**src/rtl/step_pkg.sv**
```systemverilog
// Shared types and default widths for the step move controller slice.
//   state_t   : sequencer states
//   DEF_CNT_W : default step count width
//   DEF_PER_W : default period width (clk cycles)
package step_pkg;

  localparam int unsigned DEF_CNT_W = 16;
  localparam int unsigned DEF_PER_W = 16;

  typedef enum logic [2:0] {
    IDLE,
    SETUP,
    PULSE_HI,
    PULSE_LO,
    DONE
  } state_t;

endpackage

```
**src/rtl/step_move_controller_if.sv**
```systemverilog
// Move command channel (valid/ready) between host logic and the controller.
//   cmd_valid  : command present (master -> slave)
//   cmd_ready  : controller can accept (slave -> master)
//   cmd_dir    : 1 = forward
//   cmd_half   : 1 = half-step mode
//   cmd_steps  : number of step pulses
//   cmd_period : cruise period in clk cycles
interface step_move_controller_if #(
  parameter int unsigned CNT_W = step_pkg::DEF_CNT_W,
  parameter int unsigned PER_W = step_pkg::DEF_PER_W
) ();

  logic             cmd_valid;
  logic             cmd_ready;
  logic             cmd_dir;
  logic             cmd_half;
  logic [CNT_W-1:0] cmd_steps;
  logic [PER_W-1:0] cmd_period;

  modport master (
    output cmd_valid, cmd_dir, cmd_half, cmd_steps, cmd_period,
    input  cmd_ready
  );

  modport slave (
    input  cmd_valid, cmd_dir, cmd_half, cmd_steps, cmd_period,
    output cmd_ready
  );

endinterface

```
**src/rtl/step_ramp_gen.sv**
```systemverilog
// Trapezoidal speed ramp: holds the current step period, the clamped cruise
// target and the number of acceleration steps taken (mirrored on decel).
//   load       : capture a new command (cmd_period) and reset the ramp
//   update     : one step period has elapsed; advance the ramp
//   steps_left : pulses still to issue, decides accel/cruise/decel
//   cur_per    : period to use for the next step, clk cycles
module step_ramp_gen
  import step_pkg::*;
#(
  parameter int unsigned CNT_W     = DEF_CNT_W,
  parameter int unsigned PER_W     = DEF_PER_W,
  parameter int unsigned PULSE_W   = 8,
  parameter int unsigned START_PER = 4000,
  parameter int unsigned ACC_DEC   = 40
) (
  input  logic             clk,
  input  logic             rst_n,
  input  logic             load,
  input  logic [PER_W-1:0] cmd_period,
  input  logic             update,
  input  logic [CNT_W-1:0] steps_left,
  output logic [PER_W-1:0] cur_per
);

  // One extra bit so cur_per + ACC_DEC never wraps before the clamp.
  localparam int unsigned   EW      = PER_W + 1;
  localparam logic [EW-1:0] START_E = EW'(START_PER);
  localparam logic [EW-1:0] STEP_E  = EW'(ACC_DEC);
  localparam logic [EW-1:0] MIN_E   = EW'(2 * PULSE_W);

  logic [PER_W-1:0] tgt;
  logic [CNT_W-1:0] ramp_cnt;
  logic [EW-1:0]    tgt_ld_c;
  logic [EW-1:0]    up_c;
  logic [EW-1:0]    dn_c;

  // Candidate periods: clamped target, slowed-down and sped-up values.
  always_comb begin
    tgt_ld_c = (EW'(cmd_period) > MIN_E) ? EW'(cmd_period) : MIN_E;
    up_c     = EW'(cur_per) + STEP_E;
    if (up_c > START_E) begin
      up_c = START_E;
    end
    dn_c = (EW'(cur_per) >= EW'(tgt) + STEP_E) ? EW'(cur_per) - STEP_E : EW'(tgt);
  end

  always_ff @(posedge clk or negedge rst_n) begin
    if (!rst_n) begin
      cur_per  <= '0;
      tgt      <= '0;
      ramp_cnt <= '0;
    end else if (load) begin
      tgt      <= PER_W'(tgt_ld_c);
      cur_per  <= (tgt_ld_c < START_E) ? PER_W'(START_E) : PER_W'(tgt_ld_c);
      ramp_cnt <= '0;
    end else if (update) begin
      // Decel once the remaining pulses no longer cover the accel distance.
      if (steps_left <= ramp_cnt) begin
        cur_per <= PER_W'(up_c);
        if (ramp_cnt != '0) begin
          ramp_cnt <= ramp_cnt - CNT_W'(1);
        end
      end else if (cur_per > tgt) begin
        cur_per <= PER_W'(dn_c);
        if (ramp_cnt != '1) begin
          ramp_cnt <= ramp_cnt + CNT_W'(1);
        end
      end
    end
  end

endmodule

```
**src/rtl/step_move_controller.sv**
```systemverilog
// Motion sequencer for one unipolar step driver: accepts move commands and
// emits step/dir/en/half_step with a linear trapezoidal speed ramp.
//   clk, rst_n  : clock, async active-low reset
//   cmd         : move command channel (slave side)
//   en_hold     : keep en asserted after a move
//   abort       : stop the move at the next safe point
//   step        : step pulse, driver acts on rising edge
//   dir         : direction, 1 = forward
//   en          : driver enable
//   half_step   : half-step mode
//   busy        : high from acceptance until DONE exits
//   done        : one-cycle pulse at end of move
//   steps_left  : pulses still to issue
module step_move_controller
  import step_pkg::*;
#(
  parameter int unsigned CNT_W     = DEF_CNT_W,
  parameter int unsigned PER_W     = DEF_PER_W,
  parameter int unsigned PULSE_W   = 8,
  parameter int unsigned SETUP_CYC = 4,
  parameter int unsigned START_PER = 4000,
  parameter int unsigned ACC_DEC   = 40
) (
  input  logic                  clk,
  input  logic                  rst_n,
  step_move_controller_if.slave cmd,
  input  logic                  en_hold,
  input  logic                  abort,
  output logic                  step,
  output logic                  dir,
  output logic                  en,
  output logic                  half_step,
  output logic                  busy,
  output logic                  done,
  output logic [CNT_W-1:0]      steps_left
);

  localparam int unsigned      TMR_W    = PER_W;
  localparam logic [TMR_W-1:0] SETUP_LD = TMR_W'(SETUP_CYC - 1);
  localparam logic [TMR_W-1:0] HI_LD    = TMR_W'(PULSE_W - 1);

  state_t           state;
  logic [TMR_W-1:0] tmr;
  logic             abort_pend;
  logic             moved;
  logic [PER_W-1:0] cur_per;

  logic             accept_c;
  logic             tmr_zero_c;
  logic             ramp_upd_c;
  logic [TMR_W-1:0] lo_ld_c;

  assign accept_c   = (state == IDLE) && cmd.cmd_valid && cmd.cmd_ready;
  assign tmr_zero_c = (tmr == '0);
  // Ramp advances once per completed step period (not on an aborted one).
  assign ramp_upd_c = (state == PULSE_LO) && tmr_zero_c && !abort;
  // Low time makes the rise-to-rise period equal cur_per exactly.
  assign lo_ld_c    = TMR_W'(cur_per) - TMR_W'(PULSE_W) - TMR_W'(1);

  step_ramp_gen #(
    .CNT_W     (CNT_W),
    .PER_W     (PER_W),
    .PULSE_W   (PULSE_W),
    .START_PER (START_PER),
    .ACC_DEC   (ACC_DEC)
  ) u_ramp (
    .clk        (clk),
    .rst_n      (rst_n),
    .load       (accept_c),
    .cmd_period (cmd.cmd_period),
    .update     (ramp_upd_c),
    .steps_left (steps_left),
    .cur_per    (cur_per)
  );

  // Sequencer: state, phase timer and all registered outputs.
  always_ff @(posedge clk or negedge rst_n) begin
    if (!rst_n) begin
      state         <= IDLE;
      tmr           <= '0;
      abort_pend    <= 1'b0;
      moved         <= 1'b0;
      step          <= 1'b0;
      dir           <= 1'b0;
      en            <= 1'b0;
      half_step     <= 1'b0;
      busy          <= 1'b0;
      done          <= 1'b0;
      steps_left    <= '0;
      cmd.cmd_ready <= 1'b0;
    end else begin
      done <= 1'b0;
      case (state)
        IDLE: begin
          cmd.cmd_ready <= 1'b1;
          if (moved) begin
            en <= en_hold;
          end
          if (accept_c) begin
            cmd.cmd_ready <= 1'b0;
            dir           <= cmd.cmd_dir;
            half_step     <= cmd.cmd_half;
            steps_left    <= cmd.cmd_steps;
            en            <= 1'b1;
            busy          <= 1'b1;
            abort_pend    <= 1'b0;
            tmr           <= SETUP_LD;
            if (cmd.cmd_steps == '0) begin
              state <= DONE;
              done  <= 1'b1;
            end else begin
              state <= SETUP;
            end
          end
        end

        SETUP: begin
          if (abort) begin
            state <= DONE;
            done  <= 1'b1;
          end else if (tmr_zero_c) begin
            state      <= PULSE_HI;
            step       <= 1'b1;
            steps_left <= steps_left - CNT_W'(1);
            tmr        <= HI_LD;
          end else begin
            tmr <= tmr - TMR_W'(1);
          end
        end

        // An abort here is remembered so the pulse keeps its full width.
        PULSE_HI: begin
          if (abort) begin
            abort_pend <= 1'b1;
          end
          if (tmr_zero_c) begin
            step <= 1'b0;
            if (abort || abort_pend) begin
              state <= DONE;
              done  <= 1'b1;
            end else begin
              state <= PULSE_LO;
              tmr   <= lo_ld_c;
            end
          end else begin
            tmr <= tmr - TMR_W'(1);
          end
        end

        PULSE_LO: begin
          if (abort) begin
            state <= DONE;
            done  <= 1'b1;
          end else if (tmr_zero_c) begin
            if (steps_left == '0) begin
              state <= DONE;
              done  <= 1'b1;
            end else begin
              state      <= PULSE_HI;
              step       <= 1'b1;
              steps_left <= steps_left - CNT_W'(1);
              tmr        <= HI_LD;
            end
          end else begin
            tmr <= tmr - TMR_W'(1);
          end
        end

        DONE: begin
          state         <= IDLE;
          busy          <= 1'b0;
          cmd.cmd_ready <= 1'b1;
          en            <= en_hold;
          moved         <= 1'b1;
          abort_pend    <= 1'b0;
        end

        default: begin
          state <= IDLE;
        end
      endcase
    end
  end

endmodule
```
**src/flat_wrapper.sv**
```systemverilog
// flat-port wrapper written by rule: the top's interface ports become plain ports
module step_move_controller_flat import step_pkg::*;
#(
  parameter int unsigned CNT_W     = DEF_CNT_W,
  parameter int unsigned PER_W     = DEF_PER_W,
  parameter int unsigned PULSE_W   = 8,
  parameter int unsigned SETUP_CYC = 4,
  parameter int unsigned START_PER = 4000,
  parameter int unsigned ACC_DEC   = 40
)
  (clk, rst_n, en_hold, abort, step, dir, en, half_step, busy, done, steps_left, cmd_cmd_valid, cmd_cmd_dir, cmd_cmd_half, cmd_cmd_steps, cmd_cmd_period, cmd_cmd_ready);
  step_move_controller_if #(.CNT_W(CNT_W), .PER_W(PER_W)) cmd_i ();
  input  logic clk;
  input  logic rst_n;
  input  logic en_hold;
  input  logic abort;
  output logic step;
  output logic dir;
  output logic en;
  output logic half_step;
  output logic busy;
  output logic done;
  output logic [CNT_W-1:0] steps_left;
  input wire logic [$bits(cmd_i.cmd_valid)-1:0] cmd_cmd_valid;
  input wire logic [$bits(cmd_i.cmd_dir)-1:0] cmd_cmd_dir;
  input wire logic [$bits(cmd_i.cmd_half)-1:0] cmd_cmd_half;
  input wire logic [$bits(cmd_i.cmd_steps)-1:0] cmd_cmd_steps;
  input wire logic [$bits(cmd_i.cmd_period)-1:0] cmd_cmd_period;
  output wire logic [$bits(cmd_i.cmd_ready)-1:0] cmd_cmd_ready;
  assign cmd_i.cmd_valid = cmd_cmd_valid;
  assign cmd_i.cmd_dir = cmd_cmd_dir;
  assign cmd_i.cmd_half = cmd_cmd_half;
  assign cmd_i.cmd_steps = cmd_cmd_steps;
  assign cmd_i.cmd_period = cmd_cmd_period;
  assign cmd_cmd_ready = cmd_i.cmd_ready;
  step_move_controller #(.CNT_W(CNT_W), .PER_W(PER_W), .PULSE_W(PULSE_W), .SETUP_CYC(SETUP_CYC), .START_PER(START_PER), .ACC_DEC(ACC_DEC)) u_core (.clk(clk), .rst_n(rst_n), .cmd(cmd_i), .en_hold(en_hold), .abort(abort), .step(step), .dir(dir), .en(en), .half_step(half_step), .busy(busy), .done(done), .steps_left(steps_left));
endmodule
```
**config.mk**
```make
export PLATFORM = asap7
export DESIGN_NAME = step_move_controller_flat
export DESIGN_NICKNAME = d
export VERILOG_FILES = /design/src/rtl/step_pkg.sv /design/src/rtl/step_move_controller_if.sv /design/src/rtl/step_ramp_gen.sv /design/src/rtl/step_move_controller.sv /design/src/flat_wrapper.sv
export SDC_FILE = /design/constraint.sdc
export NUM_CORES = 1
export LEC_CHECK = 0
export BUFFER_PORTS_ARGS = -buffer_cell BUFx4_ASAP7_75t_R
export CAP_MARGIN = 20
export CORE_MARGIN = 1
export CORE_UTILIZATION = 30
export CORNER = TC
export DETAILED_ROUTE_END_ITERATION = 12
export SLEW_MARGIN = 20
export SYNTH_ARGS = -nofsm -noshare
export SYNTH_HDL_FRONTEND = slang
export SYNTH_SLANG_ARGS = --single-unit
```
**constraint.sdc**
```tcl
# times in ps, capacitances in fF
create_clock -name clk -period 757 [get_ports clk]
set_input_delay 113.55 -clock clk [delete_from_list [all_inputs] [get_ports clk]]
set_output_delay 113.55 -clock clk [all_outputs]
set_load 2 [all_outputs]
```
-- Word level (Yosys, flattened, before mapping)
Cells that the tools add are included.
- flip-flop bits (word level): 92
- input port bits: 39
- output and inout port bits: 23
- logic and storage cells: 144
- $add $sub $neg: 9
- magnitude comparators: 6
- equality and inequality tests: 19
- mux-type cells: 66
- reductions and logical operators: 29
- operator list (operator ; number):
    $mux W16 ; 28
    $pmux W16 S4 ; 1
    $sub A16 B1 Y16 const B ; 4
    $logic_not A16 Y1 ; 3
    $pmux W16 S3 ; 1
    $add A16 B6 Y17 const B ; 2
    $mux W3 ; 9
    $mux W1 ; 20
    $ge A16 B17 Y1 ; 1
    $gt A17 B12 Y1 const B ; 1
    $add A16 B1 Y16 const B ; 1
    $gt A16 B16 Y1 ; 1
    $gt A16 B5 Y1 const B ; 1
    $le A16 B16 Y1 ; 1
    $lt A16 B12 Y1 const B ; 1
    $ne A16 B16 Y1 const B ; 1
    $reduce_bool A16 Y1 ; 1
    $sub A16 B4 Y16 const B ; 1
    $sub A16 B6 Y16 const B ; 1
    $reduce_bool A3 Y1 ; 5
    $reduce_and A7 Y1 ; 2
    $pmux W3 S4 ; 1
    $ne A2 B1 Y1 const B ; 4
    $ne A2 B2 Y1 const B ; 4
    other kinds (19) ; 34

-- Logic depth before layout (Yosys ltp)
Gate-level depths: netlist of run 1.
- depth in word-level cells: 7
- mapped depth: 13

-- Cells and area by module
From an unflattened synthesis of run 1, not the netlist that was laid out.
- cells, all modules: 979
- area, all modules: 122.662 µm²
- modules (own cells, without submodules) (module ; instances ; cells each ; area each (µm²)):
    step_ramp_gen ; 1 ; 621 ; 75.349
    step_move_controller ; 1 ; 358 ; 47.312

-- Worst setup path before layout of run 1
OpenSTA, ideal clock, no wires.
- path type: reg-to-reg
- start point: register u_core.steps_left[2]
- end point: register u_core.tmr[15]
- library setup time: 20.8 ps
- arrival time: 446.9 ps
- slack: 289.3 ps
- stages on the path, launching flop included: 12
- path buffers: 1
- period minus slack after synthesis: 467.7 ps
- cell sequence: DFFASRHQNx1 > AND4x2 > AND4x2 > AND5x2 > AND4x1 > AND4x1 > AO21x1 > AO21x2 > AOI211x1 > BUFx6f > OAI21x1 > AO32x2
- word-level cells in the longest chain between the ends: 3
- ends and longest elaborated chain (what ; line ; text):
    from (decl) ; step_move_controller.sv:35 ; output logic [CNT_W-1:0] steps_left
    from (signal assigned) ; step_move_controller.sv:103 ; steps_left <= cmd.cmd_steps;
    from (signal assigned) ; step_move_controller.sv:124 ; steps_left <= steps_left - CNT_W'(1);
    from (signal assigned) ; step_move_controller.sv:161 ; steps_left <= steps_left - CNT_W'(1);
    $logic_not A16 Y1 ; step_move_controller.sv:155 ; if (steps_left == '0) begin
    $ne A3 B3 Y1 (no source line) ; -- ;
    $reduce_and A6 Y1 (no source line) ; -- ;
    to (signal assigned) ; step_move_controller.sv:143 ; tmr <= lo_ld_c;
    to (signal assigned) ; step_move_controller.sv:146 ; tmr <= tmr - TMR_W'(1);
    to (signal assigned) ; step_move_controller.sv:165 ; tmr <= tmr - TMR_W'(1);
    to (decl) ; step_move_controller.sv:43 ; logic [TMR_W-1:0] tmr;
Every way passes these cells.
A chain may end at the register's enable or synchronous reset.

-- Worst setup path in the final report of run 1
- start point: register u_core.u_ramp.ramp_cnt[2]
- end point: register u_core.u_ramp.ramp_cnt[2]
- word-level cells in the longest chain between the ends: 6
- ends and longest elaborated chain (what ; line ; text):
    from (decl) ; step_ramp_gen.sv:32 ; logic [CNT_W-1:0] ramp_cnt;
    from (signal assigned) ; step_ramp_gen.sv:61 ; ramp_cnt <= ramp_cnt - CNT_W'(1);
    from (signal assigned) ; step_ramp_gen.sv:66 ; ramp_cnt <= ramp_cnt + CNT_W'(1);
    $add A16 B1 Y16 ; step_ramp_gen.sv:66 ;
    $mux W16 ; step_ramp_gen.sv:65 ; if (ramp_cnt != '1) begin
    $mux W16 ; step_ramp_gen.sv:63 ; end else if (cur_per > tgt) begin
    $mux W16 ; step_ramp_gen.sv:58 ; if (steps_left <= ramp_cnt) begin
    $mux W16 ; step_ramp_gen.sv:56 ; end else if (update) begin
    $mux W16 ; step_ramp_gen.sv:52 ; end else if (load) begin
Several ways; a longest one is shown, not always the timed one. The select of a mux whose other input is x is not followed.

==> results.py, run 1 <==
metrics = {
    "power_and_ir_drop": {
        "p_sw_uw": 719,
        "p_clk_frac": 0.059,
        "p_leak_nw": 96.4,
        "comb_power_share": 0.690,
        "power_density_nw_per_um2": 11200,
        "vdd_drop_max_v": 0.00287,
        "switching_share": 0.471,
        "internal_power_uw": 808,
        "power_mw": 1.53,
        "power_frac_seq": 0.251,
    },
    "timing": {
        "finalHoldViolCount": 0,
        "worst-slew-pin-transition_ps": 245,
        "clock.fmax_ghz": 1.69,
        "fin_crit_sh": 0.784,
        "finalClockSkew_ps": 5.39,
        "period_minus_slack_ps": 593,
        "max_slew_margin": 0.235,
        "finalSetupTns_ps": 0,
        "drv_slew": 0,
        "rsz0062_at_grt": "false",
        "setup_viol": 0,
    },
    "cts": {
        "cts_inserted_buffers": 9,
        "postCtsSetupRepairBufs": 0,
        "clk_pin_slew_ps": 30,
        "clkSinkCount": 92,
        "tritoncts": "built",
        "clockRootBuffer": "BUFx4",
        "cts_max_level": 3,
        "cts-resized-gates": 0,
        "ctsHoldBuffers": 0,
        "clk_latency_ps": 71,
        "clockBufferDepth": 2,
    },
    "floorplanning": {
        "start_util": 0.302,
        "die_y_um": 22.3,
        "coreArea_um2": 411,
        "io_pins": 62,
        "die-width_um": 22.3,
        "num_rows": 75,
        "fp.dieArea_um2": 499,
    },
    "global_route": {
        "grt_overflow_total": 0,
        "grt_max_degree": 93,
        "use_m2": 0.179,
        "grt_pass1_vias": 8617,
        "grt_pass1_wl_um": 4580,
        "busiest_layer": "M2",
        "grt_util_m3": 0.132,
        "grt_usage": 0.0702,
        "grtUsagem4": 0.0237,
    },
    "worst_setup_path": {
        "end_kind": "register",
        "crit_path_frequent_cell": "AO221x1",
        "arrival_ps": 665,
        "worst_path_largest_cell_delay_ps": 103,
        "startpoint_type": "register",
        "worstSetupPathType": "register to register",
        "critPathMaxFanout": 24,
        "crit_path_top_delay_cell": "NAND2x1",
        "worstPathRequired_ps": 828,
        "path_cells": "XNOR2x2, OA211x2, AO221x1, AO221x1, AO221x1, NAND2x1, AND5x1, NOR2x1, OA211x2, OR2x2",
    },
    "finish": {
        "diodes": 0,
        "syn_to_final_growth_pct": 9.72,
        "final_nets": 1108,
        "drive_gt1_frac": 0.289,
    },
    "yosys": {
        "yosys_warnings": 1,
        "avgSynthCellArea_um2": 0.128,
        "netlist.area_leader.share": 0.281,
        "synth-async-reset-ratio": 1.00,
        "synth_area_leaders": "DFFASRHQNx1, XNOR2x2, AO21x1",
        "synth.cell_area_um2": 124,
        "syn_inst": 971,
        "yosys.area.top_type": "DFFASRHQNx1",
        "synth_ff_type": "DFFASRHQNx1",
        "synth.cells.most_frequent": "AO21x1, INVx1, DFFASRHQNx1",
        "synth_seq_cells": 92,
        "ys_types": 46,
        "seq_area_frac_synth": 0.281,
    },
    "placement": {
        "io_buffers": 61,
        "dp_hpwl_um": 2180,
        "gp_congestion": 0.580,
    },
    "min_path": {
        "hp-class": "input port to async pin",
    },
    "routing": {
        "drc": 0,
        "wl_m3_um": 1370,
        "wl_per_cell_um": 2.40,
        "wirelength_um": 2940,
        "route.antenna.remaining_nets": 0,
        "vias_per_cell": 8.02,
        "drt_iter0_drc": 287,
        "vias": 9817,
        "firstDrtPassIters": 4,
        "wl_m2_um": 1230,
        "wl_m4_um": 302,
    },
    "status": {
        "status": "finished, final reports clean",
    },
    "run": {
        "cap_violations": 0,
    },
}
==> cell usage in the layout (no fill, tap or decap), types with 37 or more instances in the layout <==
master,count
INVx1,96
AO21x1,96
DFFASRHQNx1,92
TIEHIx1,92
BUFx4,70
XNOR2x2,60
AND3x1,57
AND2x2,49
OAI21x1,40
NAND2x1,39
AND4x1,37
==> path summary, 6_finish.rpt <==
check,from,endpoint,slack [ps],cells after the start
max in group asynchronous,rst_n,u_core.u_ramp.cur_per[15],614,2
min,rst_n,u_core.steps_left[11],50,1
max,u_core.u_ramp.ramp_cnt[2],u_core.u_ramp.ramp_cnt[2],164,10
min in group clk,u_core.moved,u_core.moved,55,1
max reg2reg,u_core.u_ramp.ramp_cnt[2],u_core.u_ramp.ramp_cnt[2],164,10
min reg2reg,u_core.moved,u_core.moved,55,1
==> power groups by stage <==
stage	registers [mW]	logic [mW]	clock network, mW
2_1_floorplan	0.292	1.03	0
3_3_place_gp	0.385	1.04	0
3_5_place_dp	0.386	1.04	0
4_1_cts	0.382	1.05	0.0916
5_1_grt	0.392	1.10	0.0959
6_report	0.383	1.05	0.0897
==> worst max-delay path, delay by kind of cell, from the launching register on <==
kind,cells,cell delay (ps)
compound gates,5,209
xor+xnor,1,47
flops,1,102
simple gates,4,225
==> cells by family after synthesis <==
group | share of synthesized area
AO/OA/AOI/OAI | 0.306
XOR/XNOR | 0.0879
adder cells (fa/ha/maj) | 0.00529
buffers and inverters | 0.0786
flip-flops | 0.281
other | 0.000353
AND/OR/NAND/NOR | 0.241
==> routing by layer <==
layer | part of all wire | up-vias
M1 | - | 3632
M2 | 0.42 | 5574
M3 | 0.47 | 569
M4 | 0.10 | 42
M5 | 0.011 | 0
M6 | 0 | 0
M7 | 0 | -
==> per-stage QoR <==
| step | cells | worst slack [ps] | hold WS [ps] | cell area (um^2) | utilization |
|---|---|---|---|---|---|
| floorplan | 1062 | 289 | 52.9 | 128 | - |
| global placement | 1204 | 180 | 55.1 | 133 | 0.325 |
| detailed placement | 1204 | 175 | 56.3 | 133 | 0.325 |
| CTS | 1220 | 173 | 55.2 | 135 | 0.329 |
| global route | 1224 | 153 | 45.9 | 136 | 0.331 |
| finish | 1224 | 164 | 50.4 | 136 | 0.331 |
==> registers in the layout, summed over array words and instances (netlist names) <==
| name | count |
|---|---|
| u_core.state | 3 |
| u_core.u_ramp.cur_per | 16 |
| u_core.step | 1 |
| u_core.u_ramp.tgt | 16 |
| u_core.u_ramp.ramp_cnt | 16 |
| u_core.tmr | 16 |
| u_core.done | 1 |
| u_core.half_step | 1 |
| u_core.en | 1 |
| u_core.moved | 1 |
| u_core.dir | 1 |
| u_core.cmd.cmd_ready | 1 |
| u_core.busy | 1 |
| u_core.steps_left | 16 |
| u_core.abort_pend | 1 |
==> layout make-up <==
cell class / instances / area (um^2)
clock buffers: 12 / 1.37
fillers: 1945 / 275
multi-input cells: 709 / 79.4
tie cells: 92 / 4.02
repair buffers: 69 / 7.51
inverters: 96 / 4.20
clock inverters: 4 / 0.379
flip-flops and latches: 92 / 34.9
well taps: 150 / 4.37
(Power assumes the default switching activity.)
==> inputs of run 2 (changes only) <==
ABC_AREA = 1   (was default)
clock period = 535 ps   (was 757 ps; I/O delays follow)
==> run 2 against run 1 <==
Clock skew down 0.67 ps. Combinational power up 56%. Count of clock-buffer cells in the layout down 2. Hold slack worse by 0.42 ps. Design area up 20%. Power up 43%. Synthesized cell count up 26%. Largest cell class unchanged. Highest routed layer unchanged.
==> results.py, run 2 <==
metrics = {
    "global_route": {
        "grt_util_m3": 0.139,
        "grtUsagem4": 0.0120,
        "busiest_layer": "M2",
        "grt_overflow_total": 0,
        "grt_max_degree": 69,
        "grt_pass1_vias": 9680,
        "use_m2": 0.165,
        "grt_usage": 0.0682,
        "grt_pass1_wl_um": 5130,
    },
    "run": {
        "cap_violations": 0,
    },
    "yosys": {
        "synth_ff_type": "DFFASRHQNx1",
        "synth_comb_area_leader": "simple AND/OR/NAND/NOR gates",
        "yosys.area.top_type": "DFFASRHQNx1",
        "yosysMostFrequentCell": "INVx1",
        "synth.cells.most_frequent": "INVx1, OAI21x1, NAND2x1",
        "seq_area_frac_synth": 0.235,
        "ys_types": 43,
        "yosys_warnings": 1,
        "synth_compound_area_frac": 0.259,
        "synth_area_leaders": "DFFASRHQNx1, OAI21x1, NAND2x1",
        "synthAdderAreaFrac": 0.00266,
        "syn_inst": 1228,
        "yosys.area_share.simple": 0.312,
        "synth.cell_area_um2": 148,
        "synth-async-reset-ratio": 1.00,
        "synth_seq_cells": 92,
        "synth_xor_xnor_area_share": 0.0924,
        "netlist.area_leader.share": 0.235,
        "avgSynthCellArea_um2": 0.121,
    },
    "routing": {
        "vias_per_cell": 6.92,
        "drc": 0,
        "wirelength_um": 3300,
        "route.antenna.remaining_nets": 0,
        "firstDrtPassIters": 5,
        "vias": 10600,
        "drt_iter0_drc": 167,
        "wl_per_cell_um": 2.16,
    },
    "cts": {
        "clk_latency_ps": 59,
        "clkSinkCount": 92,
        "ctsHoldBuffers": 0,
        "cts_max_level": 3,
        "tritoncts": "built",
        "clockRootBuffer": "BUFx8",
        "clockBufferDepth": 2,
        "postCtsSetupRepairBufs": 0,
        "clk_pin_slew_ps": 19,
        "cts-resized-gates": 0,
        "cts_inserted_buffers": 9,
    },
    "worst_setup_path": {
        "startpoint_type": "register",
        "end_kind": "register",
        "worstSetupPathType": "register to register",
        "critPathMaxFanout": 10,
        "worstPathRequired_ps": 574,
        "arrival_ps": 517,
        "r2r_setup_slack_ps": 57,
    },
    "min_path": {
        "hp-class": "input port to register",
    },
    "timing": {
        "setup_viol": 0,
        "hold_ws_ps": 49.9,
        "max_slew_margin": 0.256,
        "rsz0062_at_grt": "false",
        "finalHoldViolCount": 0,
        "drv_slew": 0,
        "period_minus_slack_ps": 478,
        "worst-slew-pin-transition_ps": 238,
        "clock.fmax_ghz": 2.09,
        "fin_crit_sh": 0.894,
        "finalClockSkew_ps": 4.72,
        "finalSetupTns_ps": 0,
    },
    "power_and_ir_drop": {
        "vdd_drop_max_v": 0.00363,
        "p_leak_nw": 118,
        "power_density_nw_per_um2": 13400,
    },
    "placement": {
        "place_inst": 1514,
        "gp_congestion": 0.566,
        "io_buffers": 61,
        "dp_hpwl_um": 2600,
        "place_area_um2": 161,
    },
    "floorplanning": {
        "num_rows": 82,
        "io_pins": 62,
        "coreArea_um2": 491,
        "die-width_um": 24.2,
        "fp.dieArea_um2": 587,
        "start_util": 0.302,
        "die_y_um": 24.2,
    },
    "finish": {
        "fin_area_um2": 163,
        "multi_input_area_um2": 98.6,
        "syn_to_final_growth_pct": 9.91,
        "stdcell_count": 1528,
        "final_cell_mix": "INVx1, OAI21x1, NAND2x1",
        "final_nets": 1400,
        "diodes": 0,
        "n_fill_cell": 2314,
        "drive_gt1_frac": 0.235,
        "seqCellArea_um2": 34.9,
        "mostFrequentLayoutCell": "INVx1",
    },
    "status": {
        "status": "finished, final reports clean",
    },
}
## run 2: cell types whose count changed in the layout (fill, tap and decap cells not counted), moves of 18 or more
cell	delta
XOR2x2	+55
BUFx3	+34
NOR2x1	+85
NAND2x1	+103
AOI21x1	+43
XNOR2x2	-42
OA211x2	-20
INVx2	+18
OAI21x1	+106
INVx1	+67
NAND3x1	+24
AND4x1	-29
## run 2: logic make-up (layout without fill, tap and decap cells)
logic type	count (synthesis)	count (layout)
and+or+nand+nor	444	444
AOI/OAI and AO/OA	347	347
other	1	92
DFF	92	92
xor gates and xnor gates	85	85
adders and majority gates	3	3
buffers and inverters	256	301
## run 2: power by group
group	switching, mW	leakage, nW	internal (mW)
clock	0.0780	2.75	0.0671
sequential	0.115	15.2	0.293
combinational	0.963	100	0.673
## run 2: cell type report
class | count | share of cell area
tie cells | 92 | 0.0247
clock buffers | 10 | 0.0107
inverters | 185 | 0.0521
flip-flops and latches | 92 | 0.214
clock inverters | 4 | 0.00197
well taps | 164 | 0.0294
multi-input cells | 879 | 0.606
repair buffers | 102 | 0.0613
## run 2: worst paths after layout
path	to	from	cells after the start
max	u_core.u_ramp.cur_per[10]	u_core.u_ramp.tgt[5]	16
min	u_core.dir	cmd_cmd_dir	2
max reg2reg	u_core.u_ramp.cur_per[10]	u_core.u_ramp.tgt[5]	16
min reg2reg	u_core.moved	u_core.moved	2
max in group asynchronous	u_core.u_ramp.tgt[1]	rst_n	2
min in group asynchronous	u_core.u_ramp.cur_per[10]	rst_n	1
## run 2: per-stage QoR
stage	setup WS (ps)	util	total power, mW
finish	56.6	0.331	2.19
global route	35.9	0.331	2.28
CTS	58.1	0.331	2.19
detailed placement	59.5	0.327	2.05
global placement	65.6	0.327	2.04
floorplan	93.4	-	1.86
## run 2: per-layer routing
metal | wire [um] | vias up
M1 | - | 4109
M2 | 1370 | 5984
M3 | 1650 | 436
M4 | 218 | 44
M5 | 64 | 0
M6 | 0 | 0
M7 | 0 | -
## run 2: critical path: stages, from the launching register on
cell and delay (ps):
DFFASRHQNx1 78, OAI21x1 34, INVx2 21, NOR2x2 23, NAND2x2 23, INVx2 13, NAND2x1 12, XOR2x2 29
NOR2x1 14, NOR2x1 19, AND3x1 29, AOI21x1 32, BUFx3 42, AND2x2 39, NAND2x1 21, NAND3x1 13
OAI21x1 14
